[src/rtl/cpu_pkg.sv]
// Shared CPU definitions: data RAM geometry and the data-memory arbiter state encoding.
package cpu_pkg;

  localparam int CPU_AW = 10;
  localparam int CPU_DW = 32;

  typedef enum logic [0:0] {
    NORMAL = 1'b0,
    LOCKED = 1'b1
  } arb_state_t;

  function automatic int cnt_width(input int max_val);
    return $clog2(max_val + 1);
  endfunction

endpackage

[src/rtl/dmem_arbiter_if.sv]
// Bus bundle between the CPU MEM stage, debug/loader port, data-memory arbiter and data RAM.
interface dmem_arbiter_if #(
  parameter int AW = cpu_pkg::CPU_AW,
  parameter int DW = cpu_pkg::CPU_DW
);

  logic          cpu_req;
  logic          cpu_str;
  logic [AW-1:0] cpu_addr;
  logic [DW-1:0] cpu_wdata;
  logic          cpu_ack;
  logic          cpu_stall;

  logic          dbg_req;
  logic          dbg_str;
  logic [AW-1:0] dbg_addr;
  logic [DW-1:0] dbg_wdata;
  logic          dbg_lock;
  logic          dbg_ack;

  logic [DW-1:0] rdata;
  logic [AW-1:0] ram_addr;
  logic [DW-1:0] ram_din;
  logic          ram_str;
  logic [DW-1:0] ram_dout;

  // Arbiter side.
  modport slave (
    input  cpu_req, cpu_str, cpu_addr, cpu_wdata,
    input  dbg_req, dbg_str, dbg_addr, dbg_wdata, dbg_lock,
    input  ram_dout,
    output cpu_ack, cpu_stall, dbg_ack, rdata,
    output ram_addr, ram_din, ram_str
  );

  // Requesters plus RAM side.
  modport master (
    output cpu_req, cpu_str, cpu_addr, cpu_wdata,
    output dbg_req, dbg_str, dbg_addr, dbg_wdata, dbg_lock,
    output ram_dout,
    input  cpu_ack, cpu_stall, dbg_ack, rdata,
    input  ram_addr, ram_din, ram_str
  );

endinterface

[src/rtl/sat_counter.sv]
// Saturating up-counter with synchronous clear (clear wins over increment).
module sat_counter #(
  parameter int unsigned   W   = 4,
  parameter logic [W-1:0]  MAX = '1
) (
  input  logic         clk,
  input  logic         reset,
  input  logic         i_clr,
  input  logic         i_inc,
  output logic [W-1:0] o_cnt
);

  logic [W-1:0] r_cnt;

  // Count register: holds at MAX once reached.
  always_ff @(posedge clk or posedge reset) begin
    if (reset) begin
      r_cnt <= '0;
    end else if (i_clr) begin
      r_cnt <= '0;
    end else if (i_inc && (r_cnt != MAX)) begin
      r_cnt <= r_cnt + {{(W-1){1'b0}}, 1'b1};
    end else begin
      r_cnt <= r_cnt;
    end
  end

  assign o_cnt = r_cnt;

endmodule

[src/rtl/dmem_arbiter.sv]
// CPU/debug arbiter for the single-port data RAM with starvation override and bounded debug burst lock.
// Optional DMEM_ARB_PERF_EN adds saturating stall and debug-grant counters.
module dmem_arbiter
  import cpu_pkg::*;
#(
  parameter int AW         = CPU_AW,
  parameter int DW         = CPU_DW,
  parameter int STARVE_MAX = 4,
  parameter int LOCK_MAX   = 8
) (
  input  logic          clk,
  input  logic          reset,
`ifdef DMEM_ARB_PERF_EN
  output logic [31:0]   cpu_stall_cnt,
  output logic [31:0]   dbg_grant_cnt,
`endif
  dmem_arbiter_if.slave bus
);

  localparam int WAIT_W = cnt_width(STARVE_MAX);
  localparam int LOCK_W = cnt_width(LOCK_MAX);
  localparam logic [WAIT_W-1:0] WAIT_MAX_C  = WAIT_W'(STARVE_MAX);
  localparam logic [LOCK_W-1:0] LOCK_MAX_C  = LOCK_W'(LOCK_MAX);
  localparam logic [LOCK_W-1:0] LOCK_LAST_C = LOCK_W'(LOCK_MAX - 1);

  arb_state_t        r_state;
  arb_state_t        w_state_nxt;
  logic [WAIT_W-1:0] w_wait_cnt;
  logic [LOCK_W-1:0] w_lock_cnt;
  logic              w_dbg_prio;
  logic              w_dbg_gnt;
  logic              w_cpu_gnt;
  logic              w_dbg_wait;
  logic              w_cpu_stall;
  logic [AW-1:0]     w_ram_addr;
  logic [DW-1:0]     w_ram_din;

  // Arbitration state register.
  always_ff @(posedge clk or posedge reset) begin
    if (reset) begin
      r_state <= NORMAL;
    end else begin
      r_state <= w_state_nxt;
    end
  end

  // Grant decision and next state; reset suppresses all grants so a pending store is dropped.
  always_comb begin
    w_dbg_prio  = 1'b0;
    w_dbg_gnt   = 1'b0;
    w_cpu_gnt   = 1'b0;
    w_state_nxt = NORMAL;
    case (r_state)
      NORMAL:  w_dbg_prio = (w_wait_cnt == WAIT_MAX_C);
      LOCKED:  w_dbg_prio = 1'b1;
      default: w_dbg_prio = 1'b0;
    endcase
    w_dbg_gnt = ~reset & bus.dbg_req & (w_dbg_prio | ~bus.cpu_req);
    w_cpu_gnt = ~reset & bus.cpu_req & ~w_dbg_gnt;
    case (r_state)
      NORMAL: begin
        if (w_dbg_gnt && bus.dbg_lock) w_state_nxt = LOCKED;
        else                           w_state_nxt = NORMAL;
      end
      LOCKED: begin
        // The grant that brings the burst to LOCK_MAX is the last locked one.
        if (w_dbg_gnt && bus.dbg_lock && (w_lock_cnt != LOCK_LAST_C)) w_state_nxt = LOCKED;
        else                                                            w_state_nxt = NORMAL;
      end
      default: w_state_nxt = NORMAL;
    endcase
  end

  assign w_dbg_wait  = bus.dbg_req & ~w_dbg_gnt;
  assign w_cpu_stall = bus.cpu_req & ~w_cpu_gnt;

  sat_counter #(.W(WAIT_W), .MAX(WAIT_MAX_C)) u_wait_cnt (
    .clk   (clk),
    .reset (reset),
    .i_clr (~w_dbg_wait),
    .i_inc (w_dbg_wait),
    .o_cnt (w_wait_cnt)
  );

  sat_counter #(.W(LOCK_W), .MAX(LOCK_MAX_C)) u_lock_cnt (
    .clk   (clk),
    .reset (reset),
    .i_clr (w_state_nxt == NORMAL),
    .i_inc (w_dbg_gnt),
    .o_cnt (w_lock_cnt)
  );

`ifdef DMEM_ARB_PERF_EN
  sat_counter #(.W(32), .MAX(32'hFFFF_FFFF)) u_stall_cnt (
    .clk   (clk),
    .reset (reset),
    .i_clr (1'b0),
    .i_inc (w_cpu_stall),
    .o_cnt (cpu_stall_cnt)
  );

  sat_counter #(.W(32), .MAX(32'hFFFF_FFFF)) u_dbg_grant_cnt (
    .clk   (clk),
    .reset (reset),
    .i_clr (1'b0),
    .i_inc (w_dbg_gnt),
    .o_cnt (dbg_grant_cnt)
  );
`endif

  assign w_ram_addr = w_dbg_gnt ? bus.dbg_addr  : bus.cpu_addr;
  assign w_ram_din  = w_dbg_gnt ? bus.dbg_wdata : bus.cpu_wdata;

  assign bus.cpu_ack   = w_cpu_gnt;
  assign bus.cpu_stall = w_cpu_stall;
  assign bus.dbg_ack   = w_dbg_gnt;
  assign bus.rdata     = bus.ram_dout;
  assign bus.ram_addr  = w_ram_addr;
  assign bus.ram_din   = w_ram_din;
  assign bus.ram_str   = (w_cpu_gnt & bus.cpu_str) | (w_dbg_gnt & bus.dbg_str);

endmodule

[src/flat_wrapper.sv]
// flat-port wrapper written by rule: the top's interface ports become plain ports
module dmem_arbiter_flat import cpu_pkg::*;
#(
  parameter int AW         = CPU_AW,
  parameter int DW         = CPU_DW,
  parameter int STARVE_MAX = 4,
  parameter int LOCK_MAX   = 8
)
  (clk, reset, bus_cpu_req, bus_cpu_str, bus_cpu_addr, bus_cpu_wdata, bus_dbg_req, bus_dbg_str, bus_dbg_addr, bus_dbg_wdata, bus_dbg_lock, bus_ram_dout, bus_cpu_ack, bus_cpu_stall, bus_dbg_ack, bus_rdata, bus_ram_addr, bus_ram_din, bus_ram_str);
  dmem_arbiter_if #(.AW(AW), .DW(DW)) bus_i ();
  input  logic clk;
  input  logic reset;
  input wire logic [$bits(bus_i.cpu_req)-1:0] bus_cpu_req;
  input wire logic [$bits(bus_i.cpu_str)-1:0] bus_cpu_str;
  input wire logic [$bits(bus_i.cpu_addr)-1:0] bus_cpu_addr;
  input wire logic [$bits(bus_i.cpu_wdata)-1:0] bus_cpu_wdata;
  input wire logic [$bits(bus_i.dbg_req)-1:0] bus_dbg_req;
  input wire logic [$bits(bus_i.dbg_str)-1:0] bus_dbg_str;
  input wire logic [$bits(bus_i.dbg_addr)-1:0] bus_dbg_addr;
  input wire logic [$bits(bus_i.dbg_wdata)-1:0] bus_dbg_wdata;
  input wire logic [$bits(bus_i.dbg_lock)-1:0] bus_dbg_lock;
  input wire logic [$bits(bus_i.ram_dout)-1:0] bus_ram_dout;
  output wire logic [$bits(bus_i.cpu_ack)-1:0] bus_cpu_ack;
  output wire logic [$bits(bus_i.cpu_stall)-1:0] bus_cpu_stall;
  output wire logic [$bits(bus_i.dbg_ack)-1:0] bus_dbg_ack;
  output wire logic [$bits(bus_i.rdata)-1:0] bus_rdata;
  output wire logic [$bits(bus_i.ram_addr)-1:0] bus_ram_addr;
  output wire logic [$bits(bus_i.ram_din)-1:0] bus_ram_din;
  output wire logic [$bits(bus_i.ram_str)-1:0] bus_ram_str;
  assign bus_i.cpu_req = bus_cpu_req;
  assign bus_i.cpu_str = bus_cpu_str;
  assign bus_i.cpu_addr = bus_cpu_addr;
  assign bus_i.cpu_wdata = bus_cpu_wdata;
  assign bus_i.dbg_req = bus_dbg_req;
  assign bus_i.dbg_str = bus_dbg_str;
  assign bus_i.dbg_addr = bus_dbg_addr;
  assign bus_i.dbg_wdata = bus_dbg_wdata;
  assign bus_i.dbg_lock = bus_dbg_lock;
  assign bus_i.ram_dout = bus_ram_dout;
  assign bus_cpu_ack = bus_i.cpu_ack;
  assign bus_cpu_stall = bus_i.cpu_stall;
  assign bus_dbg_ack = bus_i.dbg_ack;
  assign bus_rdata = bus_i.rdata;
  assign bus_ram_addr = bus_i.ram_addr;
  assign bus_ram_din = bus_i.ram_din;
  assign bus_ram_str = bus_i.ram_str;
  dmem_arbiter #(.AW(AW), .DW(DW), .STARVE_MAX(STARVE_MAX), .LOCK_MAX(LOCK_MAX)) u_core (.clk(clk), .reset(reset), .bus(bus_i));
endmodule
[config.mk]
export PLATFORM = asap7
export DESIGN_NAME = dmem_arbiter_flat
export DESIGN_NICKNAME = d
export VERILOG_FILES = /design/src/rtl/cpu_pkg.sv /design/src/rtl/dmem_arbiter_if.sv /design/src/rtl/sat_counter.sv /design/src/rtl/dmem_arbiter.sv /design/src/flat_wrapper.sv
export SDC_FILE = /design/constraint.sdc
export NUM_CORES = 1
export LEC_CHECK = 0
export BUFFER_PORTS_ARGS = -buffer_cell BUFx2_ASAP7_75t_R
export CORE_MARGIN = 2
export CORE_UTILIZATION = 43
export CORNER = WC
export DETAILED_ROUTE_END_ITERATION = 16
export PLACE_DENSITY = 0.88
export SETUP_SLACK_MARGIN = 50.0
export SYNTH_ARGS = -nofsm -noshare
export SYNTH_HDL_FRONTEND = slang
export SYNTH_SLANG_ARGS = --single-unit
[constraint.sdc]
# times in ps, capacitances in fF
create_clock -name clk -period 440 [get_ports clk]
set_input_delay 44 -clock clk [delete_from_list [all_inputs] [get_ports clk]]
set_output_delay 44 -clock clk [all_outputs]
set_load 2 [all_outputs]
After elaboration in Yosys (flattened, before gate mapping)
Index checks and enable logic that the tools add are counted.

word-level totals
  output and inout bits = 78
  input port bits = 123
  bits in registers = 8

cells by class
  equal/unequal tests = 6
  muxes and demuxes = 10
  reduce and logical (&&, ||, !) cells = 4
  add/subtract/negate cells = 2
  bitwise logic cells = 15

operators by type and width
  kind                                                              number
  32-bit two-way mux                                                1
  10-bit two-way mux                                                1
  1-bit bitwise AND                                                 8
  4-bit two-way mux                                                 2
  3-bit two-way mux                                                 2
  1-bit NOT                                                         5
  4-bit by 1-bit adder with 4-bit output (second input constant)    1
  1-bit logical AND                                                 4
  4-bit by 3-bit != test with 1-bit output (second input constant)  1
  4-bit != test (second input constant)                             1
  1-bit one-hot mux with 2 select lines                             2
  3-bit by 1-bit adder with 3-bit output (second input constant)    1
  3-bit equality test (second input constant)                       1
  3-bit != test (second input constant)                             1
  1-bit two-way mux                                                 2
  2-bit by 1-bit != test with 1-bit output (second input constant)  1
  2-bit != test (second input constant)                             1
  1-bit bitwise OR                                                  2

Logic depth before layout (Yosys ltp)
Gate-level depths: netlist (run 1).

  depth in word-level cells = 9
  depth in mapped cells = 6

Modules after synthesis
Synthesis (run 1) repeated with hierarchy kept, for this count alone.

second synthesis, totals
  cell total of the unflattened synthesis = 195
  area, all modules = 20.995 µm²

by module, submodules not included
  module                            cells an instance  times used  seq. area each (µm²)  area each (µm²)
  dmem_arbiter                      151                1           0.379                 15.017
  sat_counter at u_core.u_lock_cnt  25                 1           1.516                 3.426
  sat_counter at u_core.u_wait_cnt  19                 1           1.137                 2.552

Worst setup path before layout (run 1)
OpenSTA, ideal clock, no wires.

  path kind = register -> output
  from = register u_core.u_wait_cnt.r_cnt[1], in the netlist u_core.u_wait_cnt.o_cnt[1]
  to = output bus_ram_addr[0]
  arrival = 302.1 ps
  buffers on the path = 1
  stages on the path, launching flop included = 5
  path slack = 93.9 ps
  path through = DFFASRHQNx1 > INVx3 > OR3x2 > BUFx6f > AO221x2

between the ends
  word-level cells in the longest chain between the ends = 5

RTL lines
  item                                   line                 source
  from (decl)                            sat_counter.sv:13    logic [W-1:0] r_cnt;
  from (signal assigned)                 sat_counter.sv:22    r_cnt <= r_cnt + {{(W-1){1'b0}}, 1'b1};
  from (signal assigned)                 sat_counter.sv:24    r_cnt <= r_cnt;
  3-bit equality test                    dmem_arbiter.sv:54   NORMAL: w_dbg_prio = (w_wait_cnt == WAIT_MAX_C);
  1-bit one-hot mux with 2 select lines  dmem_arbiter.sv:53   case (r_state)
  1-bit bitwise OR                       dmem_arbiter.sv:58   w_dbg_gnt = ~reset & bus.dbg_req & (w_dbg_prio | ~bus.cpu_req);
  1-bit bitwise AND                      dmem_arbiter.sv:58
  10-bit two-way mux                     dmem_arbiter.sv:111  assign w_ram_addr = w_dbg_gnt ? bus.dbg_addr : bus.cpu_addr;
  to (decl)                              flat_wrapper.sv:27   output wire logic [$bits(bus_i.ram_addr)-1:0] bus_ram_addr;

No other way between the ends.

Final worst setup path (run 1)
  from = register u_core.u_wait_cnt.r_cnt[0], in the netlist u_core.u_wait_cnt.o_cnt[0]
  to = output bus_ram_addr[9]

The elaborated chain is that of the path after synthesis.

==> impl_metrics.ini, run 1 <==
[status]
status = completed

[synth]
ys.flop_type = DFFASRHQNx1
synth_area_leaders = AND3x1 23%, AO221x2 21%, OA21x2 14%, BUFx2 13%, DFFASRHQNx1 9.4%
ys_seq_elements = 8
synth-warning-count = 1
synthArstFlopShare_pct = 100
syn_inst = 291
synth_area_sq_um = 32.3
seq_area_frac_synth_pct = 9.39
syn_area_per_cell_sq_um = 0.111
synth_top_area_share_pct = 23.3
yosysUniqueCellTypes = 29
yosysTopAreaCell = AND3x1

[place]
post-dp-hpwl_um = 841
dp.cells = 433
pre_cts_slack_ps = 33.2
port-buffer-count = 136
gp_congestion = 0.547

[detailed_routing]
dr.first_iter.drc_count = 170
wl_m3_um = 543
via_per_inst = 7.96
dr.pass1.iters = 4
routed_wl_um = 1200
drt-m2-wl_um = 368
m4RoutedLength_um = 159
final_antenna_net_count = 0
route.detailed.drc = 0
num_vias = 3630
routedWlPerCell_um = 2.63

[power]
pwr-share-comb_pct = 79.5
pwr-share-seq_pct = 10.4
switching_power_w = 0.0000407
power.share.clock_pct = 10.1
power.leakage_nw = 539
vdd_drop_max_mv = 0.591
p_int_w = 0.0000679
netSwitchingFraction_pct = 37.3
power_w = 0.000109
power.density_mw_per_mm2 = 2440

[sta]
finalWorstSetupSlack_ps = 3.59
holdWs_ps = 21.9
clock_skew_ps = 3.15
period_minus_slack_ps = 436
fin_crit_sh_pct = 99.2
setup-violations-final = 0
slew_viol_final = 0
worst_pin_slew_ps = 152
hold_viol = 0
rsz0062_at_grt = true
relSlewSlack_pct = 52.5
fmax_mhz = 2290

[setup_path]
rr_endpoint = u_core.u_lock_cnt.o_cnt[0]$_DFFE_PP0P_
critPathCapture = bus_ram_addr[9]
ff2ff_setup_slack_ps = 39
critical_path.slowest_cell = DFFASRHQNx1
cpPeakStageDelay_ps = 102
path_cells = INVx2, OR3x2, BUFx6f, AO221x2, BUFx3
startpoint_type = flop
endpoint_kind = output port
crit_fanout = 20
timing.rr.start = u_core.r_state$_DFF_PP0_
worst-path-stages = 5
critPathBufInv = 3
crit_start = u_core.u_wait_cnt.o_cnt[0]$_DFFE_PP0P_
worstPathArrival_ps = 392
crit_type = reg2out
crit_required_ps = 396
cp_top_family = buffers and inverters
worstRegToRegCells = 6

[floorplanning]
die_h_um = 12.7
die_area_sq_um = 160
dieWidth_um = 12.7
initial_core_util_pct = 45.0
ios = 201
core-area_sq_um = 71.9
rows = 31

[finish]
final_common_cell = BUFx2
fillers = 389
final_cell_mix = 110 x BUFx2, 86 x AND3x1, 47 x BUFx6f
fin_nets = 519
finish.utilization_pct = 62.2
n_antenna_cell = 0
syn_to_final_growth_pct = 38.3
drive_gt1_share_pct = 70.8
fin_cells = 456

[clock_tree]
cts_tree = built
clock_path_buffers = 2
clkSlewWorstSetupHoldPaths_ps = 24
clk-insertion-delay-late_ps = 55
cts_root_buf = BUFx2
htreeDepth = 1
cts_buffers = 3
clock_sinks = 8

[global_routing]
grt_max_degree = 55
grt_pass1_wl_um = 1750
grt_pass1_vias = 3218
track_usage_pct = 8.16
gr-total-overflow = 0

[hold_path]
hold_class = in2reg

[job]
maxCapViolCount = 0
cell families after synthesis:
group / share of synthesized area [%]
other: 0.135
AO/OA/AOI/OAI: 38.4
flip-flops: 9.39
AND/OR/NAND/NOR: 30.3
XOR/XNOR: 1.99
buffers and inverters: 19.8
worst min path at each step:
stage                             from                       end  slack (ps)  cells past startpoint
after floorplan           bus_dbg_lock  u_core.r_state$_DFF_PP0_          45                      1
after global placement    bus_dbg_lock  u_core.r_state$_DFF_PP0_          84                      2
after CTS                 bus_dbg_lock  u_core.r_state$_DFF_PP0_          20                      2
after detailed placement  bus_dbg_lock  u_core.r_state$_DFF_PP0_          85                      2
final                     bus_dbg_lock  u_core.r_state$_DFF_PP0_          22                      2
after global routing      bus_dbg_lock  u_core.r_state$_DFF_PP0_          21                      2
area by class of cell:
class | instances | area, sq um | area share (%)
Clock buffer | 3 | 0.219 | 0.490
Inverter | 6 | 0.335 | 0.751
Multi-Input combinational cell | 201 | 22.9 | 51.2
Sequential cell | 8 | 3.03 | 6.79
Tap cell | 62 | 1.81 | 4.05
Tie cell | 8 | 0.350 | 0.783
Timing Repair Buffer | 168 | 16.0 | 35.9
synth_stat cells (2+ instances only):
| master | number |
|---|---|
| AND2x2 | 4 |
| AND3x1 | 86 |
| AND4x1 | 2 |
| AND5x2 | 3 |
| AO221x2 | 42 |
| BUFx2 | 59 |
| BUFx3 | 9 |
| BUFx6f | 6 |
| DFFASRHQNx1 | 8 |
| INVx1 | 3 |
| INVx2 | 2 |
| OA211x2 | 4 |
| OA21x2 | 43 |
| OR3x1 | 3 |
| XNOR2x2 | 2 |
| XOR2x2 | 2 |
worst register-to-register path: stages (launching register included):
cell         delay (ps)
DFFASRHQNx1         113
NAND2x1              33
AO31x2               59
BUFx6f               41
BUFx2                37
BUFx3                31
AND5x2               57
sequential cells by signal, summed over array words and instances (netlist names):
| name | count |
|---|---|
| u_core.u_lock_cnt.o_cnt | 4 |
| u_core.u_wait_cnt.o_cnt | 3 |
| u_core.r_state | 1 |
per-layer routing:
metal / track usage [%] / share of wire (%) / up-vias
M6: 0.491 / 0.50 / 0
M3: 15.2 / 45 / 380
M5: 4.90 / 10 / 26
M4: 3.17 / 13 / 138
M1: - / - / 1283
M7: 0 / 0 / -
M2: 16.5 / 31 / 1803
power groups by stage:
| stage | registers [W] | logic, W | clock network, W |
|---|---|---|---|
| floorplan | 0.0000118 | 0.0000535 | 0 |
| global placement | 0.0000118 | 0.0000700 | 0 |
| detailed placement | 0.0000119 | 0.0000710 | 0 |
| CTS | 0.0000113 | 0.0000751 | 0.0000114 |
| global route | 0.0000114 | 0.0000901 | 0.0000119 |
| finish | 0.0000114 | 0.0000867 | 0.0000110 |
repair_timing:
item / CTS / global route
setup endpoints to repair: 46 / 46
hold buffers: 0 / 0
resized for setup: 21 / 75
pin swaps: 0 / 1
setup buffers: 13 / 2
cloned: 5 / 0
per-stage QoR:
step	cell area [sq um]	TNS, ps
global route	44.7	-44.2
detailed placement	39.6	0
global placement	39.6	0
finish	44.7	0
CTS	41.9	0
floorplan	32.6	0
No activity file was read; power rests on OpenSTA's default activity.
==> run 2: changes to the inputs <==
==> constraint.sdc (replaced) <==
# times in ps, capacitances in fF
create_clock -name clk -period 440 [get_ports clk]
set_input_delay 44 -clock clk [delete_from_list [all_inputs] [get_ports clk]]
set_output_delay 44 -clock clk [all_outputs]
set_load 0.5 [all_outputs]
==> run 2 against run 1 <==
Compared with the run above:
- design area down 8.8%
- clock skew increased by 0.37 ps
- critical path type unchanged
- flip-flop and latch count unchanged
- worst hold slack got worse by 0.29 ps
- highest routed layer unchanged
==> impl_metrics.ini, run 2 (synthesis results as in run 1) <==
[finish]
drive_gt1_share_pct = 70.0
syn_to_final_growth_pct = 26.1
final_common_cell = BUFx2
largest_reg_flops = 4
fin_nets = 508
final_cell_mix = 144 x BUFx2, 86 x AND3x1, 43 x OA21x2
n_antenna_cell = 0
fin_cells = 445

[global_routing]
grt_pass1_wl_um = 1640
grt_max_degree = 49
grt_pass1_vias = 3173
gr-total-overflow = 0
track_usage_pct = 7.59

[power]
power.leakage_nw = 441
vdd_drop_max_mv = 0.561
power.density_mw_per_mm2 = 2200
power.share.clock_pct = 12.4
netSwitchingFraction_pct = 36.2
pwr-share-comb_pct = 75.1
p_int_w = 0.0000567
pwr-share-seq_pct = 12.6
switching_power_w = 0.0000324

[setup_path]
path_cells = INVx3, OR3x2, BUFx6f, AO221x2, BUFx2
crit_fanout = 21
ff2ff_setup_slack_ps = 75
cpPeakStageDelay_ps = 100
startpoint_type = flop
worstPathArrival_ps = 372
critical_path.slowest_cell = DFFASRHQNx1
crit_type = reg2out
crit_required_ps = 396
endpoint_kind = output port

[floorplanning]
initial_core_util_pct = 45.0
core-area_sq_um = 71.9
die_h_um = 12.7
dieWidth_um = 12.7
die_area_sq_um = 160
rows = 31
ios = 201

[sta]
slew_viol_final = 0
setup-violations-final = 0
worst_pin_slew_ps = 142
period_minus_slack_ps = 416
clock_skew_ps = 3.52
relSlewSlack_pct = 55.5
hold_viol = 0
rsz0062_at_grt = true
fin_crit_sh_pct = 94.4
finalSetupTns_ps = 0
fmax_mhz = 2410

[detailed_routing]
routed_wl_um = 1080
route.detailed.drc = 0
final_antenna_net_count = 0
via_per_inst = 7.68
routedWlPerCell_um = 2.44
dr.first_iter.drc_count = 224
dr.pass1.iters = 5
num_vias = 3418

[status]
status = completed

[clock_tree]
clock_sinks = 8
clock_path_buffers = 2
clk-insertion-delay-late_ps = 55
htreeDepth = 1
clkSlewWorstSetupHoldPaths_ps = 25
cts_buffers = 3
cts_root_buf = BUFx2
cts_hold_buf = 0
cts_tree = built

[job]
maxCapViolCount = 0

[place]
port-buffer-count = 136
post-dp-hpwl_um = 844
dp.cells = 437
gp_congestion = 0.557

[hold_path]
hold_class = in2reg
run 2: worst paths after layout:
kind                                                        start                                     end  cells after the start
setup / recovery           u_core.u_wait_cnt.o_cnt[1]$_DFFE_PP0P_                         bus_ram_addr[9]                      5
hold / removal                                       bus_dbg_lock                u_core.r_state$_DFF_PP0_                      2
setup reg to reg                         u_core.r_state$_DFF_PP0_  u_core.u_lock_cnt.o_cnt[0]$_DFFE_PP0P_                      5
hold reg to reg            u_core.u_lock_cnt.o_cnt[0]$_DFFE_PP0P_  u_core.u_lock_cnt.o_cnt[0]$_DFFE_PP0P_                      1
max in group asynchronous                                   reset  u_core.u_lock_cnt.o_cnt[2]$_DFFE_PP0P_                      3
min in group asynchronous                                   reset  u_core.u_wait_cnt.o_cnt[1]$_DFFE_PP0P_                      3
run 2: layer usage:
metal / vias up / wire (um) / global-route usage, %
M7: - / 0 / 0
M6: 0 / 5 / 0.491
M5: 24 / 124 / 4.88
M4: 146 / 137 / 2.93
M3: 327 / 475 / 14.0
M2: 1660 / 340 / 15.2
M1: 1261 / - / -
run 2: what timing repair did:
action | CTS | global route
setup endpoints to repair | 45 | 46
resized for setup | 10 | 3
setup buffers | 3 | 2
pin swaps | 0 | 1
run 2: power by group through the flow:
stage	logic, W	registers (W)	clock network (W)
floorplan	0.0000457	0.0000118	0
global placement	0.0000652	0.0000115	0
detailed placement	0.0000662	0.0000115	0
CTS	0.0000674	0.0000112	0.0000112
global route	0.0000706	0.0000113	0.0000121
finish	0.0000673	0.0000112	0.0000111
run 2: final cells by class:
cell class                      count  area (sq um)
Clock buffer                        3         0.219
Fill cell                         416          31.1
Inverter                            6         0.335
Multi-Input combinational cell    201          22.8
Sequential cell                     8          3.03
Tap cell                           62          1.81
Tie cell                            8         0.350
Timing Repair Buffer              157          12.2
run 2: worst max-delay path: cells and delay by family (launching register included):
family | cells | cell delay, ps
flip-flops | 1 | 100
buffers and inverters | 3 | 95
AND/OR/NAND/NOR | 1 | 62
AO/OA/AOI/OAI | 1 | 56
run 2: per-stage QoR:
stage	power, W	hold slack (ps)	cell area (sq um)	util (%)	setup WS [ps]
6_report	0.0000896	21.6	40.8	56.7	24.4
5_1_grt	0.0000940	21.9	40.8	56.7	14.1
4_1_cts	0.0000898	22.1	40.6	56.4	24.6
3_5_place_dp	0.0000777	85.4	39.8	55.4	43.3
3_3_place_gp	0.0000767	84.1	39.8	55.4	50.9
2_1_floorplan	0.0000574	45.1	32.6	-	101
==> run 3: changes to the inputs <==
--- a/config.mk
+++ b/config.mk
@@ -7,11 +7,13 @@
 export LEC_CHECK = 0
 export BUFFER_PORTS_ARGS = -buffer_cell BUFx2_ASAP7_75t_R
 export CORE_MARGIN = 2
-export CORE_UTILIZATION = 43
+export CORE_UTILIZATION = 36
 export CORNER = WC
 export DETAILED_ROUTE_END_ITERATION = 16
 export PLACE_DENSITY = 0.88
 export SETUP_SLACK_MARGIN = 50.0
 export SYNTH_ARGS = -nofsm -noshare
 export SYNTH_HDL_FRONTEND = slang
+export SYNTH_HIERARCHICAL = 1
+export SYNTH_MINIMUM_KEEP_SIZE = 0
 export SYNTH_SLANG_ARGS = --single-unit
==> run 3 against run 2 <==
Compared with the run above:
- the run now ends with negative setup slack unresolved
- synthesized cell count decreased by 33%
- flip-flop and latch count unchanged
- combinational power decreased by 18%
- worst hold slack got worse by 18 ps
- cell count decreased by 15%
- worst setup slack got worse by 25 ps
- largest cell class is now buffers
==> impl_metrics.ini, run 3 <==
[status]
status = finished, violations left
violations = negative setup slack

[finish]
syn_to_final_growth_pct = 60.1
drive_gt1_share_pct = 86.4
final_cell_mix = 114 x BUFx2, 45 x OA21x2, 44 x BUFx3
largest_reg_flops = 4
fin_nets = 449
design_area_sq_um = 33.6
final_common_cell = BUFx2
fillers = 275
n_antenna_cell = 0

[job]
maxCapViolCount = 0

[global_routing]
grt_max_degree = 27
track_usage_pct = 6.87
grt_pass1_vias = 2203
grt_pass1_wl_um = 1180
gr-total-overflow = 0

[power]
power.density_mw_per_mm2 = 2250
power_w = 0.0000757
power.leakage_nw = 459
vdd_drop_max_mv = 0.495

[synth]
seq_area_frac_synth_pct = 14.4
ys_seq_elements = 8
synth_top_area_share_pct = 21.9
syn_area_per_cell_sq_um = 0.108
yosysMostFrequentCell = OA21x2
synth-warning-count = 35
synthArstFlopShare_pct = 100
yosysTopAreaCell = OA21x2
synth_common_cells = 45 x OA21x2, 41 x AO21x2, 33 x BUFx2, 10 x INVx1, 8 x DFFASRHQNx1
syn_inst = 195
synth_area_leaders = OA21x2 22%, AO21x2 20%, DFFASRHQNx1 14%, BUFx2 11%, BUFx6f 2.8%
synth_area_sq_um = 21.0
ys.flop_type = DFFASRHQNx1
yosysUniqueCellTypes = 35

[detailed_routing]
m4RoutedLength_um = 115
final_antenna_net_count = 0
dr.first_iter.drc_count = 64
top_layer = M6
wl_m3_um = 350
routedWlPerCell_um = 2.27
via_per_inst = 6.42
num_vias = 2427
dr.pass1.iters = 2
route.detailed.drc = 0
routed_wl_um = 859
drt-m2-wl_um = 273

[floorplanning]
core-area_sq_um = 55.1
die_h_um = 11.6
initial_core_util_pct = 38.1
ios = 201
dieWidth_um = 11.6
die_area_sq_um = 135
rows = 27

[sta]
rsz0062_at_grt = true
fin_crit_sh_pct = 100
finalWorstSetupSlack_ps = -0.424
finalSetupTns_ps = -0.424
setup-violations-final = 1
period_minus_slack_ps = 440
fmax_mhz = 2270
worst_pin_slew_ps = 131
relSlewSlack_pct = 59.0
slew_viol_final = 0
hold_viol = 0
clock_skew_ps = 2.98

[setup_path]
crit_required_ps = 396
critPathCapture = bus_ram_din[28]
worstRegToRegCells = 9
startpoint_type = flop
critPathBufInv = 3
timing.rr.start = u_core/u_wait_cnt/o_cnt[2]$_DFFE_PP0P_
path_cells = INVx2, AND2x4, AOI22x1, BUFx10, OA21x2, AO21x2, BUFx3
ff2ff_setup_slack_ps = 4
crit_type = reg2out
cp_top_family = compound AO/OA/AOI/OAI gates
crit_start = u_core/u_wait_cnt/o_cnt[2]$_DFFE_PP0P_
crit_fanout = 22
endpoint_kind = output port
rr_endpoint = u_core/u_lock_cnt/o_cnt[3]$_DFFE_PP0P_
worstPathArrival_ps = 396
worst-path-stages = 7
cpPeakStageDelay_ps = 99
critical_path.slowest_cell = DFFASRHQNx1

[clock_tree]
clock_sinks = 8
clkSlewWorstSetupHoldPaths_ps = 21
cts_root_buf = BUFx2
htreeDepth = 1
cts_buffers = 3
clk-insertion-delay-late_ps = 53
clock_path_buffers = 2
cts_tree = built

[place]
gp_congestion = 0.548
post-dp-hpwl_um = 699
dpl_cell_area_sq_um = 29.8
port-buffer-count = 136

[hold_path]
hold_class = in2async
## run 3: worst register-to-register path, stage delays in order (launching register included)
cell and delay, ps:
DFFASRHQNx1 99, INVx2 22, AND2x4 30, AO22x2 34, AND2x6 49, BUFx3 38
BUFx12f 27, NAND3x2 18, OR5x1 72, OAI21x1 16
## run 3: cell families (layout without fill, tap and decap cells)
family,count (synthesis),after routing,synth area share (%)
AOI/OAI and AO/OA,97,97,48.0
buffers and inverters,61,185,22.4
and+or+nand+nor,25,25,13.7
DFF,8,8,14.4
other,3,8,0.625
xor gates and xnor gates,1,1,0.764
## run 3: layout make-up
cell class / instances / area (sq um) / share of cell area, %
timing repair buffer: 166 / 14.3 / 42.5
multi-input combinational: 123 / 13.3 / 39.5
sequential: 8 / 3.03 / 9.02
tap: 54 / 1.57 / 4.69
inverter: 16 / 0.875 / 2.60
tie: 8 / 0.350 / 1.04
clock buffer: 3 / 0.219 / 0.651
## run 3: metrics by stage
| stage | worst slack (ps) | utilization, % | instances | hold WS, ps |
|---|---|---|---|---|
| after global routing | -9.97 | 61.0 | 378 | 2.87 |
| after detailed placement | 30.8 | 54.0 | 353 | 63.0 |
| after floorplan | 21.6 | - | 200 | 26.7 |
| after global placement | 38.9 | 54.0 | 353 | 62.3 |
| after CTS | 2.14 | 57.8 | 369 | 2.31 |
| final | -0.424 | 61.0 | 378 | 3.69 |
## run 3: where the power goes
group	switching (W)	internal [W]	total [W]
logic	0.0000184	0.0000365	0.0000553
clock network	0.00000486	0.00000539	0.0000103
registers	0.000000277	0.00000988	0.0000102
## run 3: how the worst min path moves through the flow
stage | endpoint | slack, ps
detailed placement | u_core/r_state$_DFF_PP0_ | 63
finish | u_core/r_state$_DFF_PP0_ | 4
global route | u_core/r_state$_DFF_PP0_ | 3
global placement | u_core/r_state$_DFF_PP0_ | 62
floorplan | u_core/u_wait_cnt/o_cnt[0]$_DFFE_PP0P_ | 27
CTS | u_core/r_state$_DFF_PP0_ | 2
## run 3: layer usage
layer | GRT usage (%) | vias to the layer above
M5 | 5.34 | 18
M2 | 13.1 | 1153
M6 | 0.684 | 0
M3 | 11.6 | 227
M1 | - | 894
M7 | 0 | -
M4 | 3.82 | 135
## run 3: timing repair
item / CTS / global route
resized for setup: 21 / 54
pin swaps: 3 / 3
setup endpoints to repair: 48 / 50
hold buffers: 0 / 0
setup buffers: 11 / 7
gates cloned: 2 / 2
